File: src/rtl/store_unit.sv
// store_unit: turns one sb/sh/sw request into 1, 2 or 4 little-endian byte
// writes on an 8-bit data memory port, one byte per cycle.
module store_unit #(
  parameter int unsigned ADDR_W      = 8,
  parameter bit          ALIGN_CHECK = 1'b0
) (
  input  logic              clk,
  input  logic              rst,
  input  logic              req_valid,
  output logic              req_ready,
  input  logic [1:0]        req_size,
  input  logic [31:0]       req_base,
  input  logic [15:0]       req_offset,
  input  logic [31:0]       req_data,
  output logic              mem_we,
  output logic [ADDR_W-1:0] mem_addr,
  output logic [7:0]        mem_wdata,
  output logic              busy,
  output logic              done,
  output logic              err
);

  typedef enum logic [1:0] {
    S_IDLE  = 2'd0,
    S_WRITE = 2'd1,
    S_ERR   = 2'd2
  } state_t;

  state_t            r_state, w_state_nxt;
  logic [1:0]        r_k, w_k_nxt;
  logic [1:0]        r_last, w_last_nxt;
  logic [ADDR_W-1:0] r_ea, w_ea_nxt;
  logic [31:0]       r_data, w_data_nxt;

  logic              r_mem_we, w_mem_we_nxt;
  logic [ADDR_W-1:0] r_mem_addr, w_mem_addr_nxt;
  logic [7:0]        r_mem_wdata, w_mem_wdata_nxt;
  logic              r_done, w_done_nxt;
  logic              r_err, w_err_nxt;

  logic [ADDR_W-1:0] w_ea_in;
  logic [1:0]        w_last_in;
  logic              w_size_ok;
  logic              w_misaligned;
  logic [1:0]        w_k_inc;

  function automatic logic [7:0] pick_byte(input logic [31:0] d, input logic [1:0] k);
    logic [7:0] b;
    case (k)
      2'd0:    b = d[7:0];
      2'd1:    b = d[15:8];
      2'd2:    b = d[23:16];
      default: b = d[31:24];
    endcase
    return b;
  endfunction

  // Full 32-bit sum, truncated to the memory address width.
  assign w_ea_in = ADDR_W'(req_base + {16'b0, req_offset});
  assign w_k_inc = r_k + 2'd1;

  // Decode the incoming request: byte count (as N-1), legality, alignment.
  always_comb begin
    w_last_in    = 2'd0;
    w_size_ok    = 1'b1;
    w_misaligned = 1'b0;
    case (req_size)
      2'b00:   w_last_in = 2'd0;
      2'b01:   w_last_in = 2'd1;
      2'b10:   w_last_in = 2'd3;
      default: w_size_ok = 1'b0;
    endcase
    if (ALIGN_CHECK) begin
      if (req_size == 2'b01)
        w_misaligned = w_ea_in[0];
      else if (req_size == 2'b10)
        w_misaligned = |w_ea_in[1:0];
    end
  end

  // Next state plus next values of the registered memory-port outputs.
  // Outputs are loaded on the same edge that enters the state they belong
  // to, so the byte presented for index k is computed one cycle ahead.
  always_comb begin
    w_state_nxt     = r_state;
    w_k_nxt         = r_k;
    w_last_nxt      = r_last;
    w_ea_nxt        = r_ea;
    w_data_nxt      = r_data;
    w_mem_we_nxt    = 1'b0;
    w_mem_addr_nxt  = '0;
    w_mem_wdata_nxt = '0;
    w_done_nxt      = 1'b0;
    w_err_nxt       = 1'b0;
    case (r_state)
      S_IDLE: begin
        if (req_valid) begin
          w_ea_nxt   = w_ea_in;
          w_data_nxt = req_data;
          w_last_nxt = w_last_in;
          w_k_nxt    = 2'd0;
          if (!w_size_ok || w_misaligned) begin
            w_state_nxt = S_ERR;
            w_err_nxt   = 1'b1;
          end else begin
            w_state_nxt     = S_WRITE;
            w_mem_we_nxt    = 1'b1;
            w_mem_addr_nxt  = w_ea_in;
            w_mem_wdata_nxt = req_data[7:0];
            w_done_nxt      = (w_last_in == 2'd0);
          end
        end
      end
      S_WRITE: begin
        if (r_k == r_last) begin
          w_state_nxt = S_IDLE;
        end else begin
          w_k_nxt         = w_k_inc;
          w_mem_we_nxt    = 1'b1;
          w_mem_addr_nxt  = r_ea + ADDR_W'(w_k_inc);
          w_mem_wdata_nxt = pick_byte(r_data, w_k_inc);
          w_done_nxt      = (w_k_inc == r_last);
        end
      end
      S_ERR: begin
        w_state_nxt = S_IDLE;
      end
      default: begin
        w_state_nxt = S_IDLE;
      end
    endcase
  end

  // State and output registers; synchronous reset aborts any store in flight.
  always_ff @(posedge clk) begin
    if (rst) begin
      r_state     <= S_IDLE;
      r_k         <= '0;
      r_last      <= '0;
      r_ea        <= '0;
      r_data      <= '0;
      r_mem_we    <= 1'b0;
      r_mem_addr  <= '0;
      r_mem_wdata <= '0;
      r_done      <= 1'b0;
      r_err       <= 1'b0;
    end else begin
      r_state     <= w_state_nxt;
      r_k         <= w_k_nxt;
      r_last      <= w_last_nxt;
      r_ea        <= w_ea_nxt;
      r_data      <= w_data_nxt;
      r_mem_we    <= w_mem_we_nxt;
      r_mem_addr  <= w_mem_addr_nxt;
      r_mem_wdata <= w_mem_wdata_nxt;
      r_done      <= w_done_nxt;
      r_err       <= w_err_nxt;
    end
  end

  assign req_ready = (r_state == S_IDLE);
  assign busy      = (r_state != S_IDLE);
  assign mem_we    = r_mem_we;
  assign mem_addr  = r_mem_addr;
  assign mem_wdata = r_mem_wdata;
  assign done      = r_done;
  assign err       = r_err;

endmodule
File: config.mk
export PLATFORM = ihp-sg13g2
export DESIGN_NAME = store_unit
export DESIGN_NICKNAME = d
export VERILOG_FILES = /design/src/rtl/store_unit.sv
export SDC_FILE = /design/constraint.sdc
export NUM_CORES = 1
export LEC_CHECK = 0
export ABC_CLOCK_PERIOD_IN_PS = 1300
export BUFFER_PORTS_ARGS = -buffer_cell sg13g2_buf_2
export CORE_AREA = 20 20 135 138
export DETAILED_ROUTE_END_ITERATION = 10
export DIE_AREA = 0 0 155 158
export GPL_ROUTABILITY_DRIVEN = 1
export PLACE_DENSITY = 0.74
export SLEW_MARGIN = 20
export SYNTH_ARGS = -nofsm -noshare
export SYNTH_HDL_FRONTEND = slang
export SYNTH_SLANG_ARGS = --single-unit
File: constraint.sdc
create_clock -name clk -period 1.3 [get_ports clk]
set_input_delay 0.26 -clock clk [delete_from_list [all_inputs] [get_ports clk]]
set_output_delay 0.26 -clock clk [all_outputs]
set_load 0.01 [all_outputs]
==> reports/summary.txt, run 1 <==
Status: complete, but fails checks
Failing checks: fanout limit
Int Power: 4.040 mW
Crit Path Class: flip-flop to flip-flop
Period minus WS final: 1184 ps
Setup crit end kind: flip-flop
Final nets: 641
Clock buffer depth: 2
Num CTS Buffers: 17
Initial drt markers: 167
Drt first pass iters: 4
Worst hold start: req_data[25]
Clock tree sinks: 65
R2r worst-path depth: 7
Die height: 158 um
Fin. Hold Viols: 0
Critical-path cell list: buf_2 -> buf_2 -> inv_1 -> nor3_1 -> a21oi_1 -> o21ai_1 -> and2_1
I/O pins: 106
Post-Syn Area: 0.006182 mm2
Ranking of synthesized cells by area: dfrbpq_1, nand2_1, a21oi_1
Hold_buf cts: 0
Max-capacitance violation count: 0
Setup slack, reg-to-reg: 120 ps
Fillcell total: 696
Share of cells above drive strength 1: 19.16%
Largest delay share family, worst path: buffers and inverters
Layout Skew: 3.968 ps
Req. time, crit path: 1520 ps
Tcrit/Tclk final: 91.05%
Synth Flop Type: dfrbpq_1
Die width: 155 um
Site row count: 30
Reg2reg start: r_k[0]$_SDFFE_PP0P_
Final wirelength: 12270 um
Detail Placement HPWL: 9892 um
Top-count cell post-synth: nand2_1
Congestion Overflow GR: 0
GRT Total Usage: 7.162%
Combinational share of power: 10.0%
Fin cells: 569
Vias in the first global route: 3134
# diodes: 0
Input/output buffers: 73
Synth unique cells: 28
VDD IR-drop max: 6.218 mV
Worst hold path stage count: 3
Syn_area_per_cell: 16.48 um2
Crit-path max cell delay: 220 ps
Type of the tightest min-delay check: input port to flip-flop
Largest net degree at the start of global routing: 17
RSZ-0062 raised after global routing: false
Synth-to-Final Area Change: 30.06%
Final worst slack: 116.4 ps
Num tapcells: 0
Antenna Nets Post-Route: 0
Buf/Inv on CP: 3
Number of cells after detailed placement: 537
Worst EP arrival: 1400 ps
Pre-CTS setup slack: -104.0 ps
Reg-to-Reg End: done$_SDFF_PP0_
Setup Viol. Count Final: 0
Worst path slowest cell: buf_2
Register area share after synthesis: 51.52%
Initial antenna violation count: 0
CTS root buf: buf_4
Initial Utilization: 47.52%
CTS tree: built
Gpl congestion: 0.5180
Top cells by count, synth: nand2_1, dfrbpq_1, a21oi_1, nor2_1, buf_1
Skew-Pair Late Insertion Delay: 330 ps
Synthesis-stage register bit count: 65
F_max: 844.8 MHz
Clock power frac: 31.3%
Reg power frac: 58.6%
Leak Pwr: 349.3 nW
Post-synth top area cell: dfrbpq_1
Area share of the largest cell type after synthesis: 51.52%
Rel. slew slack: 91.95%
Max-fanout violation count: 1
Clock Pin Slew Worst Setup and Hold Paths: 30 ps
Post-route DRC: 0
Startpoint type of the worst setup path: flip-flop
Worst-Margin Slew: 201.8 ps
Max Slew Vio Count: 0
# H-tree levels: 4
Area of the core: 0.01301 mm2
Vias per inst: 5.255
Routed len/inst: 21.57 um
Switching power: 0.9025 mW
Syn Inst Count: 375
CP startpoint: r_k[0]$_SDFFE_PP0P_
Warnings, synthesis: 1
Sw Ratio: 18.26%
First-pass GRT wire length: 19530 um
Crit-path most repeated cell: buf_2
Die area: 0.02449 mm2
PwrDens: 614.8 mW/mm2
Maximum fanout along the worst path: 8
Vias: 2990
Hold EP: r_data[25]$_SDFFE_PP0P_
## cell usage in the layout (no fill, tap or decap), drive strengths merged
| master | count |
|---|---|
| buf | 138 |
| nand2 | 87 |
| tiehi | 65 |
| dfrbpq | 65 |
| a21oi | 46 |
| nor2 | 29 |
| inv | 25 |
| xnor2 | 15 |
| a22oi | 15 |
| nand3 | 13 |
| o21ai | 9 |
| xor2 | 9 |
| nor3 | 8 |
| mux4 | 8 |
| and2 | 7 |
| nand4 | 5 |
| or2 | 4 |
| nand3b | 4 |
| nand2b | 3 |
| a221oi | 3 |
| a21o | 3 |
| and3 | 3 |
| or3 | 2 |
| nor4 | 1 |
| and4 | 1 |
| nor2b | 1 |
## how the worst max path moves through the flow
stage	end	slack, ps	cells past startpoint
after floorplan	mem_addr[7]$_SDFF_PP0_	10	6
after global placement	r_ea[6]$_SDFFE_PP0P_	-80	9
after detailed placement	mem_addr[6]$_SDFF_PP0_	-100	9
after CTS	mem_addr[0]$_SDFF_PP0_	50	6
after global routing	r_ea[0]$_SDFFE_PP0P_	20	7
final	done$_SDFF_PP0_	120	7
## through the flow
step / TNS, ps / hold WS [ps] / cell area [um2] / util, % / total power, mW
floorplan: 0 / 277.2 / 6646 / - / 3.205
global placement: -377.7 / 284.6 / 7557 / 58.09 / 3.398
detailed placement: -564.2 / 293.3 / 7557 / 58.09 / 3.418
CTS: 0 / 78.59 / 8032 / 61.74 / 4.982
global route: 0 / 68.85 / 8040 / 61.80 / 5.122
finish: 0 / 99.17 / 8040 / 61.80 / 4.943
## cell families (layout without fill, tap and decap cells)
| family | Yosys count | count (layout) | share of synthesized area (%) |
|---|---|---|---|
| AND/OR/NAND/NOR | 168 | 168 | 22.07 |
| AO/OA/AOI/OAI | 76 | 76 | 12.03 |
| other | 1 | 65 | 0.1174 |
| XOR/XNOR | 24 | 24 | 5.636 |
| buffers and inverters | 33 | 163 | 3.699 |
| multiplexers | 8 | 8 | 4.931 |
| flip-flops | 65 | 65 | 51.52 |
## metal layers
layer	GRT usage [%]	vias up	wire [um]
Metal1	-	1651	-
Metal2	20.95	1286	7480
Metal3	9.317	53	4461
Metal4	0	0	329
Metal5	0	-	0
## worst min-delay path, cell delays in order
cell and delay (ps):
buf_2 60, nand2_1 30, a21oi_1 50
## area by class of cell
type                            instances  area [um2]  area share, %
Clock inverter                         15       81.65          1.016
Tie cell                               65       471.7          5.868
Timing Repair Buffer                  121        1087          13.52
Clock buffer                           17       391.9          4.875
Sequential cell                        65        3186          39.63
Inverter                               10       54.43         0.6770
Multi-Input combinational cell        276        2767          34.42
## registers in the layout, summed over array words and instances (netlist names)
name	count
r_data	32
mem_we	1
r_state	2
err	1
r_last	2
r_k	2
r_ea	8
mem_addr	8
mem_wdata	8
done	1
## repair_timing
item,in CTS,in global routing
setup buffers,0,0
setup endpoints to repair,3,12
cloned,0,0
pin swaps,0,2
gates resized for setup,1,2
## power groups by stage
| stage | Sequential [mW] | Clock (mW) | Combinational, mW |
|---|---|---|---|
| final | 2.90 | 1.55 | 0.496 |
| after global routing | 2.90 | 1.66 | 0.557 |
| after CTS | 2.90 | 1.59 | 0.495 |
| after detailed placement | 2.92 | 0 | 0.494 |
| after global placement | 2.92 | 0 | 0.479 |
| after floorplan | 2.92 | 0 | 0.287 |
No activity file was read; power rests on OpenSTA's default activity.
==> run 2: changes to the inputs <==
--- a/config.mk
+++ b/config.mk
@@ -7,9 +7,9 @@
 export LEC_CHECK = 0
 export ABC_CLOCK_PERIOD_IN_PS = 1300
 export BUFFER_PORTS_ARGS = -buffer_cell sg13g2_buf_2
-export CORE_AREA = 20 20 135 138
+export CORE_AREA = 20 20 117 159
 export DETAILED_ROUTE_END_ITERATION = 10
-export DIE_AREA = 0 0 155 158
+export DIE_AREA = 0 0 137 179
 export GPL_ROUTABILITY_DRIVEN = 1
 export PLACE_DENSITY = 0.74
 export SLEW_MARGIN = 20
==> run 2 against run 1 <==
  * The flow still finishes with violations (fanout limit)
  * Global-route usage decreased by 0.29 points
  * Critical endpoint is now mem_addr[6]$_SDFF_PP0_
  * Cell count unchanged
  * Die area increased by 0.13%
  * Worst setup slack got worse by 3.5 ps
  * Highest routed layer unchanged
  * Sequential power about the same
  * Clock-buffer cell count unchanged
  * Fmax decreased by 0.30%
  * Clock power about the same
  * Largest power group unchanged
  * Design area decreased by 0.45%
  * Total power about the same
  * Non-clock buffer count unchanged
  * Routed wire length decreased by 4.0%
==> reports/summary.txt, run 2 (synthesized netlist as in run 1, its figures left out) <==
Status: complete, but fails checks (unchanged)
Failing checks: fanout limit (unchanged)
Vias in the first global route: 3016 (was 3134)
Die height: 179 um (was 158 um)
Skew-Pair Late Insertion Delay: 340 ps (was 330 ps)
VDD IR-drop max: 5.352 mV (was 6.218 mV)
Post-route DRC: 0 (unchanged)
Period minus WS final: 1187 ps (was 1184 ps)
Startpoint type of the worst setup path: flip-flop (unchanged)
Tcrit/Tclk final: 91.32% (was 91.05%)
Fin. Hold Viols: 0 (unchanged)
First-pass GRT wire length: 18480 um (was 19530 um)
Layout Skew: 7.379 ps (was 3.968 ps)
Clock buffer depth: 2 (unchanged)
Largest register FFs: 32 (unchanged)
Initial antenna violation count: 0 (unchanged)
F_max: 842.3 MHz (was 844.8 MHz)
Routed Metal3 length: 4300 um (was 4461 um)
Final nets: 641 (unchanged)
I/O pins: 106 (unchanged)
CP Depth: 7 (unchanged)
CTS root buf: buf_4 (unchanged)
Num CTS Buffers: 17 (unchanged)
GRT Total Usage: 6.874% (was 7.162%)
Die width: 137 um (was 155 um)
Vias: 3013 (was 2990)
Setup crit end: mem_addr[6]$_SDFF_PP0_ (was done$_SDFF_PP0_)
Largest net degree at the start of global routing: 17 (unchanged)
R2r worst-path depth: 7 (unchanged)
CTS tree: built (unchanged)
Worst-Margin Slew: 270.9 ps (was 201.8 ps)
Setup crit end kind: flip-flop (unchanged)
Detail Route Metal4 WL: 219 um (was 329 um)
Antenna Nets Post-Route: 0 (unchanged)
Reg-to-Reg End: mem_addr[6]$_SDFF_PP0_ (was done$_SDFF_PP0_)
Site row count: 36 (was 30)
Routed len/inst: 20.70 um (was 21.57 um)
Crit-path max cell delay: 230 ps (was 220 ps)
Initial Utilization: 47.08% (was 47.52%)
Worst path slowest cell: dfrbpq_1 (was buf_2)
Buf/Inv on CP: 1 (was 3)
Rel. slew slack: 89.20% (was 91.95%)
Wl on Metal2: 7257 um (was 7480 um)
Vias per inst: 5.295 (was 5.255)
Clock Pin Slew Worst Setup and Hold Paths: 30 ps (about the same)
Die area: 0.02452 mm2 (was 0.02449 mm2)
Req. time, crit path: 1520 ps (about the same)
Max-fanout violation count: 1 (unchanged)
# diodes: 0 (unchanged)
Most frequent cells in the layout: nand2_1, buf_2, dfrbpq_1, tiehi, a21oi_1 (was nand2_1, buf_2, tiehi)
Maximum fanout along the worst path: 5 (was 8)
Area of the core: 0.01313 mm2 (was 0.01301 mm2)
Critical-path cell list: o21ai_1 -> a221oi_1 -> and4_1 -> buf_1 -> xor2_1 -> nand2_1 -> nand3_1 (was buf_2 -> buf_2 -> inv_1 -> nor3_1 -> a21oi_1 -> o21ai_1 -> and2_1)
Power consumption: 4.938 mW (was 4.943 mW)
Final wirelength: 11780 um (was 12270 um)
Gpl congestion: 0.5095 (was 0.5180)
Setup slack, reg-to-reg: 110 ps (was 120 ps)
Initial drt markers: 168 (was 167)
Setup Viol. Count Final: 0 (unchanged)
Share of cells above drive strength 1: 18.10% (was 19.16%)
Clock tree sinks: 65 (unchanged)
Synth-to-Final Area Change: 29.47% (was 30.06%)
Max Slew Vio Count: 0 (unchanged)
Worst hold path stage count: 3 (unchanged)
Fillcell total: 687 (was 696)
Placed Area: 0.007515 mm2 (was 0.007557 mm2)
PwrDens: 617.0 mW/mm2 (was 614.8 mW/mm2)
Fin area: 0.008003 mm2 (was 0.008040 mm2)
Largest reg by FF count: r_data (unchanged)
Drt first pass iters: 4 (unchanged)
Reg2reg start: r_k[0]$_SDFFE_PP0P_ (unchanged)
Worst EP arrival: 1410 ps (was 1400 ps)
Hold_buf cts: 0 (unchanged)
Largest delay share family, worst path: simple AND/OR/NAND/NOR gates (was buffers and inverters)
Max-capacitance violation count: 0 (unchanged)
Leak Pwr: 362.8 nW (was 349.3 nW)
Congestion Overflow GR: 0 (unchanged)
Post-CTS resize count: 0 (was 1)
Commonest non-fill, non-tap cell in the layout: nand2_1 (unchanged)
Detail Placement HPWL: 9459 um (was 9892 um)
Input/output buffers: 73 (unchanged)
Num tapcells: 0 (unchanged)
Crit Path Class: flip-flop to flip-flop (unchanged)
# H-tree levels: 4 (unchanged)
CP startpoint: r_k[0]$_SDFFE_PP0P_ (unchanged)
Type of the tightest min-delay check: input port to flip-flop (unchanged)
[run 2: cell count changes in the layout (fill, tap and decap cells not counted)]
cell,previous run,this run
a21oi_1,45,46
dfrbpq_1,64,65
buf_1,32,36
dfrbpq_2,1,0
buf_4,7,3
a21oi_2,1,0
[run 2: worst register-to-register path: cells and delay by family (launching register included)]
kind                   cells  stage delay [ps]
buffers and inverters      1               90
AND/OR/NAND/NOR            3              340
flip-flops                 1              230
AO/OA/AOI/OAI              2              310
XOR/XNOR                   1              100
[run 2: what timing repair did]
action                                  4_1_cts  5_1_grt
setup buffers                                 0        2
hold endpoints to repair                      0        0
endpoints found under the setup margin        0        1
[run 2: power breakdown]
group | switching, mW | internal (mW)
combinational | 0.267 | 0.217
sequential | 0.0399 | 2.86
clock | 0.596 | 0.962
[run 2: metrics by stage]
stage	instances	setup slack [ps]	hold WS, ps	utilization (%)	TNS [ps]
after floorplan	439	11.03	277.2	-	0
after global placement	535	-25.07	284.0	57.24	-107.9
after detailed placement	535	-91.23	292.1	57.24	-415.6
after CTS	567	59.49	76.75	60.85	0
after global routing	569	-6.902	70.55	60.96	-13.24
final	569	112.8	92.46	60.96	0
[run 2: worst min-delay path by stage]
stage	startpoint	endpoint
after floorplan	r_data[16]$_SDFFE_PP0P_	r_data[16]$_SDFFE_PP0P_
after global placement	r_data[7]$_SDFFE_PP0P_	r_data[7]$_SDFFE_PP0P_
after detailed placement	r_data[10]$_SDFFE_PP0P_	r_data[10]$_SDFFE_PP0P_
after CTS	req_data[18]	r_data[18]$_SDFFE_PP0P_
after global routing	req_data[16]	r_data[16]$_SDFFE_PP0P_
final	req_data[15]	r_data[15]$_SDFFE_PP0P_
[run 2: cell type report]
class	instances	area (um2)	area share (%)
Clock buffer	17	391.9	4.897
Clock inverter	15	81.65	1.020
Inverter	10	54.43	0.6801
Multi-Input combinational cell	276	2762	34.50
Sequential cell	65	3184	39.79
Tie cell	65	471.7	5.894
Timing Repair Buffer	121	1058	13.22
[run 2: per-layer routing]
layer	vias to the layer above	part of all wire, %	GRT usage (%)
Metal1	1647	-	-
Metal2	1308	62	20.04
Metal3	58	37	9.043
Metal5	-	0	0
Metal4	0	1.9	0.07874
==> run 3: changes to the inputs <==
--- a/config.mk
+++ b/config.mk
@@ -7,11 +7,14 @@
 export LEC_CHECK = 0
 export ABC_CLOCK_PERIOD_IN_PS = 1300
 export BUFFER_PORTS_ARGS = -buffer_cell sg13g2_buf_2
-export CORE_AREA = 20 20 117 159
+export CELL_PAD_IN_SITES_DETAIL_PLACEMENT = 1
+export CELL_PAD_IN_SITES_GLOBAL_PLACEMENT = 2
+export CORE_AREA = 20 20 141 192
 export DETAILED_ROUTE_END_ITERATION = 10
-export DIE_AREA = 0 0 137 179
+export DIE_AREA = 0 0 161 212
 export GPL_ROUTABILITY_DRIVEN = 1
 export PLACE_DENSITY = 0.74
+export RECOVER_POWER = 50
 export SLEW_MARGIN = 20
 export SYNTH_ARGS = -nofsm -noshare
 export SYNTH_HDL_FRONTEND = slang
==> run 3 against run 2 <==
  * The flow still finishes with violations (fanout limit)
  * Non-clock buffer count stayed put
  * Sequential power hardly changed
  * Hold slack better by 42 ps
  * Clock skew is 3.0 ps lower
  * Utilization is 19 points lower
  * Sequential share of layout area is 1.5 points lower
  * Routed wire length is 19% higher
  * Design area is 4.1% higher
  * Largest power group unchanged
==> reports/summary.txt, run 3 (synthesized netlist as in run 1, its figures left out) <==
Status: complete, but fails checks (unchanged)
Failing checks: fanout limit (unchanged)
CTS tree: built (unchanged)
# H-tree levels: 4 (unchanged)
Multi-input gate area: 0.002772 mm2 (was 0.002762 mm2)
Fin. Hold Viols: 0 (unchanged)
Setup Viol. Count Final: 0 (unchanged)
Vias per inst: 5.293 (was 5.295)
Worst-Margin Slew: 307.0 ps (was 270.9 ps)
I/O pins: 106 (unchanged)
Area of the core: 0.02004 mm2 (was 0.01313 mm2)
Clock Pin Slew Worst Setup and Hold Paths: 30 ps (about the same)
Initial antenna violation count: 0 (unchanged)
Pre-CTS setup slack: -130.8 ps (was -91.23 ps)
Largest register FFs: 32 (unchanged)
Commonest non-fill, non-tap cell in the layout: nand2_1 (unchanged)
Fin cells: 569 (unchanged)
Detail Placement HPWL: 11140 um (was 9459 um)
Input/output buffers: 73 (unchanged)
Startpoint type of the worst setup path: flip-flop (unchanged)
Gpl congestion: 0.5091 (was 0.5095)
CTS root buf: buf_8 (was buf_4)
PwrDens: 725.8 mW/mm2 (was 617.0 mW/mm2)
Number of cells after detailed placement: 537 (was 535)
Reg2reg start: r_k[1]$_SDFFE_PP0P_ (was r_k[0]$_SDFFE_PP0P_)
Final nets: 641 (unchanged)
R2r worst-path depth: 6 (was 7)
Final worst slack: 78.96 ps (was 112.8 ps)
Register Area: 0.003188 mm2 (was 0.003184 mm2)
Die width: 161 um (was 137 um)
Period minus WS final: 1221 ps (was 1187 ps)
Synth-to-Final Area Change: 34.78% (was 29.47%)
Site row count: 44 (was 36)
Maximum fanout along the worst path: 6 (was 5)
Die height: 212 um (was 179 um)
Fillcell total: 1439 (was 687)
Num tapcells: 0 (unchanged)
Vias: 3012 (was 3013)
Post-route DRC: 0 (unchanged)
VDD IR-drop max: 21.13 mV (was 5.352 mV)
Tcrit/Tclk final: 93.93% (was 91.32%)
Placed Area: 0.007541 mm2 (was 0.007515 mm2)
Layout Skew: 4.335 ps (was 7.379 ps)
Drt first pass iters: 4 (unchanged)
F_max: 819.0 MHz (was 842.3 MHz)
Share of cells above drive strength 1: 14.41% (was 18.10%)
Hold_buf cts: 0 (unchanged)
Fin area: 0.008332 mm2 (was 0.008003 mm2)
Largest net degree at the start of global routing: 17 (unchanged)
Post-CTS resize count: 0 (unchanged)
Hold WS: 134.2 ps (was 92.46 ps)
Initial drt markers: 129 (was 168)
Congestion Overflow GR: 0 (unchanged)
Skew-Pair Late Insertion Delay: 300 ps (was 340 ps)
CP startpoint: r_k[1]$_SDFFE_PP0P_ (was r_k[0]$_SDFFE_PP0P_)
Worst EP arrival: 1390 ps (was 1410 ps)
Rel. slew slack: 87.75% (was 89.20%)
Post-CTS Setup Bufs: 0 (unchanged)
Antenna Nets Post-Route: 0 (unchanged)
Most frequent cells in the layout: nand2_1, tiehi, dfrbpq_1 (was nand2_1, buf_2, dfrbpq_1, tiehi, a21oi_1)
Setup TNS: 0 ps (unchanged)
Setup crit end kind: flip-flop (unchanged)
Initial Utilization: 30.85% (was 47.08%)
Largest reg by FF count: r_data (unchanged)
Max Slew Vio Count: 0 (unchanged)
Num CTS Buffers: 17 (unchanged)
Setup slack, reg-to-reg: 80 ps (was 110 ps)
Crit Path Class: flip-flop to flip-flop (unchanged)
Vias in the first global route: 3259 (was 3016)
Max-fanout violation count: 1 (unchanged)
Die area: 0.03413 mm2 (was 0.02452 mm2)
GRT Total Usage: 5.874% (was 6.874%)
Clock buffer depth: 2 (unchanged)
Setup crit end: mem_addr[7]$_SDFF_PP0_ (was mem_addr[6]$_SDFF_PP0_)
Req. time, crit path: 1460 ps (was 1520 ps)
# diodes: 0 (unchanged)
First-pass GRT wire length: 22030 um (was 18480 um)
Power consumption: 6.047 mW (was 4.938 mW)
Leak Pwr: 720.5 nW (was 362.8 nW)
Clock tree sinks: 65 (unchanged)
Final wirelength: 14030 um (was 11780 um)
Reg-to-Reg End: mem_addr[7]$_SDFF_PP0_ (was mem_addr[6]$_SDFF_PP0_)
Layout Utilization: 41.58% (was 60.96%)
Type of the tightest min-delay check: input port to flip-flop (unchanged)
Max-capacitance violation count: 0 (unchanged)
Routed len/inst: 24.66 um (was 20.70 um)
-- run 3: cell types whose count changed in the layout (fill, tap and decap cells not counted), moves of 3 or more --
| cell | change |
|---|---|
| buf_4 | -3 |
| buf_8 | -14 |
| buf_1 | +26 |
| buf_2 | -25 |
| buf_16 | +16 |
-- run 3: layout make-up --
class | instances | area share (%)
Clock buffer | 17 | 8.994
Clock inverter | 15 | 0.9800
Inverter | 10 | 0.6533
Multi-Input combinational cell | 276 | 33.28
Sequential cell | 65 | 38.26
Tie cell | 65 | 5.662
Timing Repair Buffer | 121 | 12.17
-- run 3: worst min path at each step --
| stage | start | to | slack [ps] | cells past startpoint |
|---|---|---|---|---|
| after floorplan | r_data[16]$_SDFFE_PP0P_ | r_data[16]$_SDFFE_PP0P_ | 280 | 2 |
| after global placement | r_data[7]$_SDFFE_PP0P_ | r_data[7]$_SDFFE_PP0P_ | 290 | 2 |
| after detailed placement | r_ea[2]$_SDFFE_PP0P_ | r_ea[2]$_SDFFE_PP0P_ | 290 | 2 |
| after CTS | req_data[24] | r_data[24]$_SDFFE_PP0P_ | 120 | 3 |
| after global routing | req_data[25] | r_data[25]$_SDFFE_PP0P_ | 110 | 3 |
| final | req_data[24] | r_data[24]$_SDFFE_PP0P_ | 130 | 3 |
-- run 3: worst max-delay path, stage by stage (launching register included) --
cell and delay [ps]:
dfrbpq_2 210, nand2b_1 110, a221oi_1 210, and4_2 250, a21oi_2 70, o21ai_1 120
nand4_1 120
-- run 3: report_power, final --
group          internal [mW]  switching (mW)  total, mW
registers               2.86          0.0405       2.90
logic                  0.210           0.285      0.496
clock network           1.87           0.776       2.65
-- run 3: per-layer routing --
| layer | wire length, um | global-route usage [%] | part of all wire, % |
|---|---|---|---|
| Metal3 | 5452 | 7.927 | 39 |
| Metal2 | 8439 | 16.58 | 60 |
| Metal4 | 138 | 0.03978 | 0.98 |
| Metal5 | 0 | 0 | 0 |
